## src/rtl/rst_seq_pkg.sv

```systemverilog
// Shared types and width helpers for the reset sequencer.
// State encoding plus parameter-derived register widths.
package rst_seq_pkg;

    typedef enum logic [2:0] {
        ST_HOLD,
        ST_REL,
        ST_WAIT,
        ST_GAP,
        ST_DONE,
        ST_FAULT
    } state_e;

    function automatic int max3(input int a, input int b, input int c);
        int m;
        m = (a > b) ? a : b;
        return (m > c) ? m : c;
    endfunction

    function automatic int cnt_width(input int hold, input int gap, input int tmo);
        int w;
        w = $clog2(max3(hold, gap, tmo) + 1);
        return (w < 1) ? 1 : w;
    endfunction

    function automatic int idx_width(input int n);
        return (n > 1) ? $clog2(n) : 1;
    endfunction

endpackage

```

## src/rtl/rst_sync.sv

```systemverilog
// Reset synchronizer: asserts asynchronously, releases after STAGES clock edges.
// Output is active low and safe to use as a synchronous hold.
module rst_sync #(
    parameter int STAGES = 2
) (
    input  logic clk_i,
    input  logic rst_ni,
    output logic rst_no
);

    logic [STAGES-1:0] sync_q;

    always_ff @(posedge clk_i or negedge rst_ni) begin
        if (!rst_ni) begin
            sync_q <= '0;
        end else begin
            sync_q <= {sync_q[STAGES-2:0], 1'b1};
        end
    end

    assign rst_no = sync_q[STAGES-1];

endmodule

```

## src/rtl/rst_seq_gen.sv

```systemverilog
// Reset sequencer: releases CH_NUM resets in order, each gated by the
// previous channel's ready handshake, with a per-channel watchdog.
module rst_seq_gen
    import rst_seq_pkg::*;
#(
    parameter int CH_NUM      = 4,
    parameter int SYNC_STAGES = 2,
    parameter int HOLD_CYC    = 4,
    parameter int GAP_CYC     = 2,
    parameter int TIMEOUT_CYC = 10000
) (
    input  logic                             clk,
    input  logic                             rst_n,
    input  logic                             soft_rst,
    input  logic [CH_NUM-1:0]                ch_ready,
    output logic [CH_NUM-1:0]                ch_rst,
    output logic                             all_done,
    output logic                             fault,
    output logic [idx_width(CH_NUM)-1:0]     fault_ch
);

    localparam int CNT_W = cnt_width(HOLD_CYC, GAP_CYC, TIMEOUT_CYC);
    localparam int IDX_W = idx_width(CH_NUM);
    localparam bit WDOG_EN = (TIMEOUT_CYC != 0);
    localparam logic [CNT_W-1:0] CNT_MAX  = '1;
    localparam logic [CNT_W-1:0] HOLD_END = CNT_W'(HOLD_CYC - 1);
    localparam logic [CNT_W-1:0] GAP_END  = CNT_W'(GAP_CYC);
    localparam logic [CNT_W-1:0] TO_END   = CNT_W'(WDOG_EN ? TIMEOUT_CYC - 1 : 0);
    localparam logic [IDX_W-1:0] IDX_LAST = IDX_W'(CH_NUM - 1);

    state_e             state_q, state_d;
    logic [CNT_W-1:0]   cnt_q, cnt_d;
    logic [IDX_W-1:0]   idx_q, idx_d;
    logic [CH_NUM-1:0]  ch_rst_q, ch_rst_d;
    logic               all_done_q, all_done_d;
    logic               fault_q, fault_d;
    logic [IDX_W-1:0]   fault_ch_q, fault_ch_d;
    logic               sync_rst_n;
    logic               clr;
    logic               ready_cur;
    logic [CH_NUM-1:0]  idx_onehot;

    rst_sync #(
        .STAGES (SYNC_STAGES)
    ) u_rst_sync (
        .clk_i  (clk),
        .rst_ni (rst_n),
        .rst_no (sync_rst_n)
    );

    // Until the synchronizer releases, behave exactly like a soft restart.
    assign clr = soft_rst | ~sync_rst_n;

    always_comb begin
        idx_onehot = '0;
        ready_cur  = 1'b0;
        for (int i = 0; i < CH_NUM; i++) begin
            if (idx_q == IDX_W'(i)) begin
                idx_onehot[i] = 1'b1;
                ready_cur     = ch_ready[i];
            end
        end
    end

    always_ff @(posedge clk or negedge rst_n) begin
        if (!rst_n) begin
            state_q    <= ST_HOLD;
            cnt_q      <= '0;
            idx_q      <= '0;
            ch_rst_q   <= '1;
            all_done_q <= 1'b0;
            fault_q    <= 1'b0;
            fault_ch_q <= '0;
        end else begin
            state_q    <= state_d;
            cnt_q      <= cnt_d;
            idx_q      <= idx_d;
            ch_rst_q   <= ch_rst_d;
            all_done_q <= all_done_d;
            fault_q    <= fault_d;
            fault_ch_q <= fault_ch_d;
        end
    end

    always_comb begin
        state_d = state_q;
        idx_d   = idx_q;
        cnt_d   = (cnt_q == CNT_MAX) ? cnt_q : cnt_q + CNT_W'(1);
        unique case (state_q)
            ST_HOLD: begin
                if (cnt_q == HOLD_END) state_d = ST_REL;
            end
            ST_REL: begin
                state_d = ST_WAIT;
            end
            ST_WAIT: begin
                if (ready_cur) begin
                    state_d = (idx_q == IDX_LAST) ? ST_DONE : ST_GAP;
                end else if (WDOG_EN && cnt_q == TO_END) begin
                    state_d = ST_FAULT;
                end
            end
            ST_GAP: begin
                if (cnt_q == GAP_END) begin
                    state_d = ST_REL;
                    idx_d   = idx_q + IDX_W'(1);
                end
            end
            default: ;
        endcase
        if (state_d != state_q) cnt_d = '0;
        if (clr) begin
            state_d = ST_HOLD;
            cnt_d   = '0;
            idx_d   = '0;
        end
    end

    always_comb begin
        ch_rst_d   = ch_rst_q;
        all_done_d = 1'b0;
        fault_d    = 1'b0;
        fault_ch_d = fault_ch_q;
        unique case (state_q)
            ST_REL:   ch_rst_d = ch_rst_q & ~idx_onehot;
            ST_DONE:  all_done_d = 1'b1;
            ST_FAULT: begin
                ch_rst_d   = '1;
                fault_d    = 1'b1;
                fault_ch_d = idx_q;
            end
            default: ;
        endcase
        if (clr) begin
            ch_rst_d   = '1;
            all_done_d = 1'b0;
            fault_d    = 1'b0;
            fault_ch_d = '0;
        end
    end

    assign ch_rst   = ch_rst_q;
    assign all_done = all_done_q;
    assign fault    = fault_q;
    assign fault_ch = fault_ch_q;

endmodule

```

## config.mk

```make
export PLATFORM = asap7
export DESIGN_NAME = rst_seq_gen
export DESIGN_NICKNAME = d
export VERILOG_FILES = /design/src/rtl/rst_seq_pkg.sv /design/src/rtl/rst_sync.sv /design/src/rtl/rst_seq_gen.sv
export SDC_FILE = /design/constraint.sdc
export NUM_CORES = 1
export LEC_CHECK = 0
export ABC_AREA = 1
export BUFFER_PORTS_ARGS = -buffer_cell BUFx2_ASAP7_75t_R
export CAP_MARGIN = 20
export CORE_AREA = 0.8 0.8 9.2 9.4
export CORNER = TC
export DETAILED_ROUTE_END_ITERATION = 8
export DIE_AREA = 0 0 10 10.2
export PLACE_DENSITY_LB_ADDON = 0.25
export SYNTH_ARGS = -nofsm -noshare
export SYNTH_HDL_FRONTEND = slang
export SYNTH_SLANG_ARGS = --single-unit
export TNS_END_PERCENT = 20
```

## constraint.sdc

```tcl
# times in ps, capacitances in fF
create_clock -name clk -period 350 [get_ports clk]
set_input_delay 70 -clock clk [delete_from_list [all_inputs] [get_ports clk]]
set_output_delay 70 -clock clk [all_outputs]
set_load 2 [all_outputs]
```

* After elaboration in Yosys (flattened, before gate mapping)
Cells that the tools add are included.
** Storage, ports and cells
- Register bits :: 29
- Bits of input ports :: 7
- Output and inout bits :: 8
- Logic and storage cells :: 64
** Cells by class
- Add/subtract/negate cells :: 2
- Equal/unequal tests :: 14
- Multiplexer cells :: 29
- Bitwise logic cells :: 4
- Reduce and logical (&&, ||, !) cells :: 7
** Operators by type and width (number)
- 14-bit 2-to-1 mux :: 3
- 14-bit equality test (second input constant) :: 2
- 14-bit by 2-bit equality test with 1-bit output (second input constant) :: 2
- 3-bit 2-to-1 mux :: 6
- 14-bit by 1-bit adder with 14-bit output (second input constant) :: 1
- 1-bit 2-to-1 mux :: 12
- 3-bit case mux with 4 select lines :: 1
- 2-bit 2-to-1 mux :: 5
- 4-bit case mux with 2 select lines :: 1
- 3-bit by 2-bit equality test with 1-bit output (second input constant) :: 2
- 3-bit equality test (second input constant) :: 2
- 2-bit nonzero test :: 3
- 4-bit bitwise AND :: 1
- 2-bit equality test (second input constant) :: 2
- 4-bit 2-to-1 mux :: 1
- 4-bit inverter :: 1
- 3-bit by 1-bit equality test with 1-bit output (second input constant) :: 1
- 3-bit logical NOT :: 1
- 3-bit by 2-bit inequality test with 1-bit output (second input constant) :: 1
- 3-bit inequality test :: 1
- 3-bit nonzero test :: 1
- 2-bit by 1-bit adder with 2-bit output (second input constant) :: 1
- 2-bit by 1-bit equality test with 1-bit output (second input constant) :: 1
- 2-bit logical NOT :: 1
- other kinds (3) :: 3

* Longest topological paths before layout
Gate-level depths: netlist (run 1).
- Depth after elaboration :: 10
- Mapped depth :: 10
- Mapped depth without buffers :: 8

* Cells and area by module
Synthesis (run 1) repeated with hierarchy kept, for this count alone.
** Unflattened totals
- Cells, all modules :: 183
- Area, all modules :: 27.060 um2
** Modules (own cells, without submodules)
- rst_seq_gen :: instances 1, cells each 178, area an instance 26.113 um2, seq. area each 10.235 um2
- rst_sync :: instances 1, cells each 5, area an instance 0.948 um2, seq. area each 0.758 um2

* Worst setup path before layout (run 1)
No wires, ideal clock.
- Path type :: reg2reg
- From :: reg cnt_q[2]
- To :: reg cnt_q[6]
- Setup time :: 26.0 ps
- Data arrival time :: 256.6 ps
- Data required time :: 324.0 ps
- Setup slack :: 67.4 ps
- Cell stages (with the launch flop) :: 10
- Buffers on the path :: 1
- Period minus slack after synthesis :: 282.6 ps
- Cell sequence :: DFFASRHQNx1 > NOR2x2 > NAND2x2 > NOR2x2 > AND3x2 > NAND2x2 > NOR2x2 > NAND3x2 > BUFx6f > AOI21x1
** On the way
- Longest elaborated chain between the ends :: 7
- Elaborated cells on any way between the ends :: 15
- Those cells by class :: add/sub: 1; eq/ne: 6; mux: 8
** Ends and longest elaborated chain
- from (decl) :: line rst_seq_gen.sv:32 : logic [CNT_W-1:0] cnt_q, cnt_d;
- from (signal assigned) :: line rst_seq_gen.sv:76 : cnt_q <= cnt_d;
- 14-bit equality test :: line rst_seq_gen.sv:99 : end else if (WDOG_EN && cnt_q == TO_END) begin
- 3-bit 2-to-1 mux :: line rst_seq_gen.sv:99
- 3-bit 2-to-1 mux :: line rst_seq_gen.sv:97 : if (ready_cur) begin
- 3-bit case mux with 4 select lines :: line rst_seq_gen.sv:89 : unique case (state_q)
- 3-bit inequality test :: line rst_seq_gen.sv:111 : if (state_d != state_q) cnt_d = '0;
- 14-bit 2-to-1 mux :: line rst_seq_gen.sv:111
- 14-bit 2-to-1 mux :: line rst_seq_gen.sv:112 : if (clr) begin
Several ways; a longest one is shown, not always the timed one. The select of a mux whose other input is x is not followed.
A chain may end at the register's enable or synchronous reset.

* Worst setup path after layout (run 1)
- From :: reg idx_q[0]
- To :: reg cnt_q[2]
** On the way
- Longest elaborated chain between the ends :: 10
- Elaborated cells on any way between the ends :: 15
- Those cells by class :: eq/ne: 5; mux: 9; reduce/logical: 1
** Ends and longest elaborated chain
- from (decl) :: line rst_seq_gen.sv:33 : logic [IDX_W-1:0] idx_q, idx_d;
- from (signal assigned) :: line rst_seq_gen.sv:77 : idx_q <= idx_d;
- 2-bit logical NOT :: line rst_seq_gen.sv:58 : if (idx_q == IDX_W'(i)) begin
- 1-bit 2-to-1 mux (4 in series) :: line rst_seq_gen.sv:58
- 3-bit 2-to-1 mux * :: line rst_seq_gen.sv:97
- 3-bit case mux with 4 select lines * :: line rst_seq_gen.sv:89
- 3-bit inequality test * :: line rst_seq_gen.sv:111
- 14-bit 2-to-1 mux :: line rst_seq_gen.sv:111
- 14-bit 2-to-1 mux :: line rst_seq_gen.sv:112
Mark *: on every way between the ends. The rest lies on a longest branch, timed or not.

==> results of run 1 <==
kinds of logic after synthesis:
family          Yosys count  synth area share [%]
compound gates           36                  15.0
xor+xnor                 12                  7.15
buf+inv                  33                  8.02
other cells               1                 0.163
flops                    29                  40.8
simple gates             73                  28.8
synth_stat cells:
| library cell | count |
|---|---|
| INVx3 | 1 |
| AND3x2 | 2 |
| OA21x2 | 1 |
| DFFASRHQNx1 | 29 |
| OR4x2 | 1 |
| NAND2x2 | 3 |
| BUFx3 | 1 |
| OR4x1 | 1 |
| AOI221x1 | 1 |
| OR3x1 | 3 |
| AOI21x1 | 18 |
| OAI21x1 | 6 |
| AND3x1 | 5 |
| AND2x2 | 7 |
| AO21x1 | 8 |
| NAND3x1 | 5 |
| INVx1 | 23 |
| BUFx6f | 3 |
| OR2x2 | 2 |
| AO32x1 | 2 |
| XNOR2x2 | 4 |
| NAND2x1 | 14 |
| NAND3x2 | 1 |
| XOR2x2 | 8 |
| BUFx2 | 1 |
| INVx2 | 2 |
| TIEHIx1 | 1 |
| BUFx12f | 1 |
| AND4x1 | 3 |
| INVx5 | 1 |
| NOR3x1 | 3 |
| NOR2x1 | 18 |
| NOR2x2 | 5 |
where the power goes:
group / switching, uW / internal (uW)
combinational: 14.9 / 7.52
sequential: 1.97 / 61.9
clock: 33.6 / 41.1
total: 50.5 / 111
routing by layer:
layer	GRT usage [%]	wire length, microns	up-vias
M7	0	0	-
M6	0	0	0
M5	1.49	6	0
M4	1.92	27	9
M3	11.1	205	52
M2	12.3	169	916
M1	-	-	655
metrics by stage:
stage	worst slack (ps)	utilization [%]	power [uW]	hold WS [ps]	area, sq um
finish	46.8	44.9	161	37.3	31.4
CTS	46.8	44.9	163	38.9	31.4
floorplan	67.4	-	84.2	43.3	28.2
global placement	52.5	43.7	88.7	46.7	30.6
global route	32.2	44.9	167	39.3	31.4
detailed placement	51.3	43.7	88.6	47.9	30.6
flip-flops by register name (all words and copies together), names as in the netlist:
name               flops
u_rst_sync.sync_q      2
fault_ch               2
state_q                3
fault                  1
ch_rst                 4
all_done               1
idx_q                  2
cnt_q                 14
worst max-delay path: stages (launching register included):
cell,delay (ps)
DFFASRHQNx1,94
INVx1,39
NAND3x1,15
NAND2x1,16
NOR3x1,15
AOI21x1,20
NOR3x1,22
NAND2x2,48
AOI21x1,20
area by class of cell:
class,instances,share of cell area (%)
multi-input combinational,121,43.6
sequential,29,35.0
tap,62,5.75
timing repair buffer,19,4.64
tie,30,4.17
inverter,27,4.13
clock buffer,8,2.69
worst max-delay path by stage:
stage | slack (ps) | end | from
global route | 32 | cnt_q[2] | idx_q[0]
CTS | 47 | cnt_q[2] | idx_q[0]
detailed placement | 51 | cnt_q[2] | cnt_q[2]
floorplan | 67 | cnt_q[6] | cnt_q[2]
finish | 47 | cnt_q[2] | idx_q[0]
global placement | 52 | cnt_q[7] | state_q[0]
==> impl_results.md, run 1 <==
* #FFs+latches synth at 29
* R2R Path End: cnt_q[2]
* R2R cell count at 8
* Final antenna-violating net count at 0
* Final setup viols at 0
* Ratio of cells with drive above 1 in the final layout at 27.8%
* Layout area overhead at 16.8%
* Netlist Area Pre-Place at 26.9 sq um
* # diodes at 0
* Placed Instances at around 290
* Area occupied by multi-input gates at between 10 and 15 sq um
* Number of port buffers at 14
* Slew headroom at 58.7%
* Hold Buf Count CTS at 0
* Kind of critical path: reg2reg
* Synth unique cells at 33
* Vias in the first global route at around 1,600
* Fmax at between 3 and 4 GHz
* Startpoint Class: register
* Commonest non-fill, non-tap cells in the layout: 30 x TIEHIx1, 29 x DFFASRHQNx1, 23 x INVx1
* Latest clock arrival within the worst-skew pair at 50 ps
* Global route overflow at 0
* Vias per cell at 5.51
* Die ar. at 102 sq um
* Least-Margin Pin Slew at 132 ps
* Largest cells by area after synthesis: DFFASRHQNx1 41%, AOI21x1 7.8%, NOR2x1 5.9%, XOR2x2 4.8%, NAND2x1 4.6%
* Non-Filler Instances at slightly below 300
* H-Tree Depth at 2
* Pins over their slew limit at 0
* Synth area leader: DFFASRHQNx1
* RSZ-0062 raised after global routing: no
* Max cap viols at 0
* HPWL after DPL at ~310 microns
* Setup_tns at 0 ps
* Drc violations at 0
* Setup repair bufs after CTS at 0
* Core Area at 70.1 sq um
* Clk root buf: BUFx2
* Tmin final at 303 ps
* Global-route wire length before repair at 710 microns
* Via count at between 1,500 and 2,000
* # IOs at 15
* Longest Clk Path Bufs at 2
* GRT Total Usage at 5.51%
* Worst VDD drop at between 0.0015 and 0.002 V
* Commonest non-fill, non-tap cell in the layout: TIEHIx1
* Yosys warning total at 1
* Crit path required time at 392 ps
* Leakage at 0.0222 uW
* Largest net degree at the start of global routing at 30
* Hold Fails Final Rpt at 0
* Drt pass-1 iters at 3
* Status: finished clean
* Avg Cell Area, Syn at 0.146 sq um
* CTS resizes at 0
* Initial DRC count at 36
* R2R Setup Slk at between 40 and 50 ps
* Setup crit end kind: register
* Critical Path AT at between 300 and 400 ps
* Post-Route WL at 408 microns
* Rows at 31
* Per-cell routed wire length at 1.38 microns
* Seq/Total Area, Yosys at 40.8%
* Period Utilization, post-route at 86.6%
* Post-synth top area share at around 41%
* Skew final at ~4.4 ps
* Power per cell area at 5120 nW/um^2
* Num CTS Buffers at 5
* Clock sink count at 29
* Nets@finish at 240
* CP max FO at 14
* Worst r2r src: idx_q[0]
* Die Width at ~10 microns
* Clock-pin slew on the worst setup and hold paths at 29 ps
* TritonCTS clock tree: built
* Number of fill cells at 393
* Reg area at 11.0 sq um
* Die Y at a little over 10 microns
* Initial Util at between 30% and 40%
* Post-Syn Instances at 184
* Gpl congestion at 0.566
* Tightest Hold Check Type: in2async
Note: power is estimated with default switching activity, not from simulation.
==> run 2: changes to the inputs <==
==> constraint.sdc (replaced) <==
# times in ps, capacitances in fF
create_clock -name clk -period 350 [get_ports clk]
set_input_delay 35 -clock clk [delete_from_list [all_inputs] [get_ports clk]]
set_output_delay 35 -clock clk [all_outputs]
set_load 2 [all_outputs]
==> run 2 against run 1 <==
Critical path depth decreased by 1. Die area unchanged. Global-route usage fell by 0.059 points. Combinational power decreased by 4%. Sequential share of layout area is 0.34 points higher. Via count decreased by 1.8%. Final cell count is 0.68% lower. Register-to-register slack worse by 8 ps. Critical path type unchanged. Sequential power increased by 0.8%. Core utilization shrank 0.44 points. Total power is 5.9% lower.
==> impl_results.md, run 2 (synthesized netlist as in run 1, its figures left out) <==
* Status: finished clean
* HPWL after DPL at 309 microns
* Slew headroom at between 50% and 60%
* CTS resizes at 0
* Wl on M2 at ~180 microns
* Clock sink count at 29
* Number of port buffers at 14
* Setup repair bufs after CTS at 0
* Gpl congestion at 0.549
* Commonest non-fill, non-tap cell in the layout: TIEHIx1
* Startpoint Class: register
* Worst VDD drop at 0.00113 V
* Drc violations at 0
* Kind of critical path: reg2reg
* Setup_tns at 0 ps
* Power, Total at 152 uW
* Period Utilization, post-route at 89.0%
* Area occupied by multi-input gates at 13.7 sq um
* H-Tree Depth at 2
* Skew final at 5.25 ps
* Nets@finish at 238
* RSZ-0062 raised after global routing: no
* TritonCTS clock tree: built
* Vias per cell at ~5.5
* Clock-pin slew on the worst setup and hold paths at 31 ps
* Sequential share of power at 42.5%
* Layout area overhead at 15.7%
* Die ar. at 102 sq um
* Num CTS Buffers at 5
* Tightest Hold Check Type: in2async
* Critical-path top delay cell: DFFASRHQNx1
* Setup crit end kind: register
* Drt pass-1 iters at 4
* R2R Setup Slk at 38 ps
* Worst r2r src: idx_q[1]
* Fmax at approximately 3.2 GHz
* Rows at 31
* Psw at 53.7 uW
* Final hold slack at approximately 2.1 ps
* Clock share of power at 43.3%
* Global-route wire length before repair at 687 microns
* Power per cell area at approximately 5000 nW/um^2
* Reg area at 11.0 sq um
* Vias in the first global route at ~1,500
* M4 WL post-DR at ~24 microns
* # diodes at 0
* Via count at ~1,600
* Least-Margin Pin Slew at 133 ps
* P_int at between 90 and 100 uW
* Hold Fails Final Rpt at 0
* Slowest cell delay on critical path at 100 ps
* Pins over their slew limit at 0
* Die Width at 10 microns
* Clk root buf: BUFx2
* Cell Chain, Critical Path: NOR2x2, AO21x1, OR2x2, AOI21x1, NOR3x1, NAND2x2, AOI21x1
* Post-Route WL at 408 microns
* Per-cell routed wire length at about 1.4 microns
* Gate power share at between 10% and 20%
* Ratio of cells with drive above 1 in the final layout at around 27%
* Die Y at 10.2 microns
* Most flops, register: cnt_q
* Pre-CTS WS at 42.9 ps
* Longest Clk Path Bufs at 2
* Initial Util at around two fifths
* Setup ws final at approximately 38 ps
* M3 Routed Length at 195 microns
* Crit path required time at 393 ps
* Latest clock arrival within the worst-skew pair at 51 ps
* R2R Path End: cnt_q[1]
* Hold Buf Count CTS at 0
* Leakage at 0.0217 uW
* Switching fraction of total power at 35.4%
* R2R cell count at 7
* Max reg flops at 14
* Global route overflow at 0
* Top sig layer: M5
* Critical Path AT at between 300 and 400 ps
* Number of fill cells at 374
* # IOs at 15
* Tmin final at 312 ps
* GRT Total Usage at 5.45%
* Initial DRC count at 15
* Commonest non-fill, non-tap cells in the layout: 30 x TIEHIx1, 29 x DFFASRHQNx1, 23 x INVx1
* Final antenna-violating net count at 0
* Core Area at 70.1 sq um
* Final setup viols at 0
* Max cap viols at 0
* CP most frequent cell: AOI21x1
* Largest net degree at the start of global routing at 30
* CP max FO at 14
-- run 2: critical path: cells and delay by family (launching register included) --
family / cells / cell delay [ps]
compound gates: 3 / 69
flops: 1 / 100
simple gates: 4 / 129
-- run 2: how the worst max path moves through the flow --
| stage | from | to | depth (start not counted) |
|---|---|---|---|
| after floorplan | cnt_q[2] | cnt_q[6] | 9 |
| after global placement | idx_q[0] | cnt_q[7] | 8 |
| final | idx_q[1] | cnt_q[1] | 7 |
| after detailed placement | idx_q[1] | cnt_q[3] | 7 |
| after CTS | idx_q[1] | cnt_q[3] | 7 |
| after global routing | idx_q[0] | cnt_q[8] | 8 |
-- run 2: power by group through the flow --
stage	sequential [uW]	combinational (uW)	clock, uW
global placement	66.5	21.7	0
global route	64.5	23.2	70.4
floorplan	65.2	18.9	0
finish	64.4	21.6	65.6
detailed placement	66.5	21.7	0
CTS	64.4	21.8	67.2
-- run 2: metrics by stage --
step,util (%),cells,area [sq um]
floorplan,-,213,28.2
global placement,43.4,286,30.4
detailed placement,43.4,286,30.4
CTS,44.4,294,31.1
global route,44.4,294,31.1
finish,44.4,294,31.1
-- run 2: area by class of cell --
class / instances / area share, %
multi-input combinational: 121 / 44.1
sequential: 29 / 35.3
timing repair buffer: 17 / 4.12
tap: 62 / 5.81
clock buffer: 6 / 1.83
tie: 30 / 4.22
clock inverter: 2 / 0.468
inverter: 27 / 4.17
-- run 2: metal layers --
| layer | vias to the layer above | GRT usage, % |
|---|---|---|
| M1 | 651 | - |
| M2 | 888 | 12.6 |
| M3 | 52 | 10.4 |
| M4 | 12 | 1.92 |
| M5 | 0 | 1.79 |
| M6 | 0 | 0 |
| M7 | - | 0 |
==> run 3: changes to the inputs <==
--- a/config.mk
+++ b/config.mk
@@ -8,10 +8,10 @@
 export ABC_AREA = 1
 export BUFFER_PORTS_ARGS = -buffer_cell BUFx2_ASAP7_75t_R
 export CAP_MARGIN = 20
-export CORE_AREA = 0.8 0.8 9.2 9.4
+export CORE_AREA = 2.5 2.5 10.9 11.1
 export CORNER = TC
 export DETAILED_ROUTE_END_ITERATION = 8
-export DIE_AREA = 0 0 10 10.2
+export DIE_AREA = 0 0 13.4 13.6
 export PLACE_DENSITY_LB_ADDON = 0.25
 export SYNTH_ARGS = -nofsm -noshare
 export SYNTH_HDL_FRONTEND = slang
==> run 3 against run 2 <==
Total power up 8.9%. Final cell count up 0.34%. Worst hold slack better by 14 ps. Register-to-register slack about the same. Core utilization up 0.69 points. Largest power group unchanged.
==> impl_results.md, run 3 (synthesized netlist as in run 1, its figures left out) <==
* Drc violations at 0
* Startpoint Class: register
* Cell depth of the worst setup path at 7
* H-Tree Depth at 2
* Clk root buf: BUFx2
* Crit-path leading delay family: simple AND/OR/NAND/NOR gates
* TritonCTS clock tree: built
* CP Buf/Inv Count at 0
* Power per cell area at 5250 nW/um^2
* Reg area at 11.0 sq um
* Post-Route WL at 421 microns
* Leakage at 0.0221 uW
* Commonest non-fill, non-tap cell in the layout: TIEHIx1
* Die ar. at ~180 sq um
* Setup_tns at 0 ps
* Status: finished clean
* Setup repair bufs after CTS at 0
* Initial Util at 38.7%
* Worst VDD drop at 0.00166 V
* GRT Total Usage at 3.00%
* Layout area overhead at 16.7%
* Skew final at 5.01 ps
* Period Utilization, post-route at 89.2%
* Latest clock arrival within the worst-skew pair at ~50 ps
* Pins over their slew limit at 0
* R2R cell count at 7
* Num CTS Buffers at 5
* Tmin final at 312 ps
* Number of fill cells at 393
* Per-cell routed wire length at 1.43 microns
* Clock-pin slew on the worst setup and hold paths at 29 ps
* Drt pass-1 iters at 4
* Ratio of cells with drive above 1 in the final layout at 27.5%
* Setup crit end kind: register
* Final antenna-violating net count at 0
* R2R Path End: cnt_q[10]
* Global route overflow at 0
* Critical-path top delay cell: DFFASRHQNx1
* Hold Fails Final Rpt at 0
* Tightest Hold Check Type: in2async
* Longest Clk Path Bufs at 2
* Cell Chain, Critical Path: NOR2x2, AO21x1, OR2x2, AOI21x1, NOR3x1, NAND2x2, AOI21x1
* CTS resizes at 0
* Area occupied by multi-input gates at 13.7 sq um
* Slowest cell delay on critical path at 100 ps
* # IOs at 15
* Rows at 31
* Max cap viols at 0
* Core Area at 69.6 sq um
* Gpl congestion at roughly 0.54
* Fmax at 3.20 GHz
* RSZ-0062 raised after global routing: no
* CP max FO at 14
* HPWL after DPL at 333 microns
* Least-Margin Pin Slew at ~140 ps
* Nets@finish at 239
* Crit path required time at 393 ps
* Number of port buffers at 14
* Largest net degree at the start of global routing at 30
* Max reg flops at 14
* Crit path to: cnt_q[10]
* Commonest non-fill, non-tap cells in the layout: 30 x TIEHIx1, 29 x DFFASRHQNx1, 23 x INVx1
* Global-route wire length before repair at between 600 and 700 microns
* Final setup viols at 0
* Vias per cell at 5.38
* Critical Path AT at 356 ps
* Most flops, register: cnt_q
* End-of-flow core utilization at 45.1%
* R2R Setup Slk at between 30 and 40 ps
* Via count at 1,587
* Kind of critical path: reg2reg
* Slew headroom at 57.6%
* Die Y at 13.6 microns
* # diodes at 0
* CP most frequent cell: AOI21x1
* Worst Setup SP: idx_q[1]
* Die Width at ~13 microns
* Initial DRC count at 12
* Worst r2r src: idx_q[1]
* Vias in the first global route at 1,452
* Clock sink count at 29
==> run 3: worst min path at each step <==
stage,end,slack (ps),cells after the start
CTS,idx_q[0],3,1
floorplan,ch_rst[0],8,0
detailed placement,u_rst_sync.sync_q[1],47,1
finish,fault_ch[0],16,2
global placement,u_rst_sync.sync_q[1],47,1
global route,idx_q[0],14,2
==> run 3: timing repair <==
action / in CTS / in global routing
hold buffers: 0 / 1
endpoints found under the hold margin: 0 / 2
endpoints found under the setup margin: 0 / 0
==> run 3: power by group <==
part           leakage (uW)  internal, uW  switching (uW)  total [uW]
registers           0.00443          61.9            2.52        64.5
logic                0.0165          7.29            14.4        21.7
clock network       0.00113          45.4            33.5        78.8
total                0.0221           115            50.4         165
==> run 3: cell type report <==
type | instances | area share [%]
Clock buffer | 8 | 2.92
Tie cell | 30 | 4.18
Timing Repair Buffer | 18 | 4.32
Inverter | 27 | 4.13
Tap cell | 62 | 5.76
Multi-Input combinational cell | 121 | 43.7
Sequential cell | 29 | 35.0
==> run 3: routing by layer <==
| metal | GRT usage [%] | routed length (microns) | vias to the layer above |
|---|---|---|---|
| M1 | - | - | 653 |
| M6 | 0 | 0 | 0 |
| M3 | 5.49 | 195 | 42 |
| M4 | 1.05 | 24 | 8 |
| M5 | 0.946 | 8 | 0 |
| M2 | 7.13 | 193 | 884 |
| M7 | 0 | 0 | - |
==> run 3: worst register-to-register path, delay by kind of cell, from the launching register on <==
kind             cells  stage delay, ps
AO/OA/AOI/OAI        3              79
flip-flops           1             100
AND/OR/NAND/NOR      4             127
==> run 3: per-stage QoR <==
step                      hold slack, ps  setup slack, ps  instance area (sq um)  instances  total power (uW)
after floorplan                     8.33             67.4                   28.2        213              84.2
after global placement              46.8             47.0                   30.4        286              88.3
after detailed placement            47.1             45.2                   30.4        286              88.3
after CTS                           3.06             38.2                   31.3        294               167
after global routing                14.4             25.5                   31.4        295               172
final                               15.9             37.7                   31.4        295               165
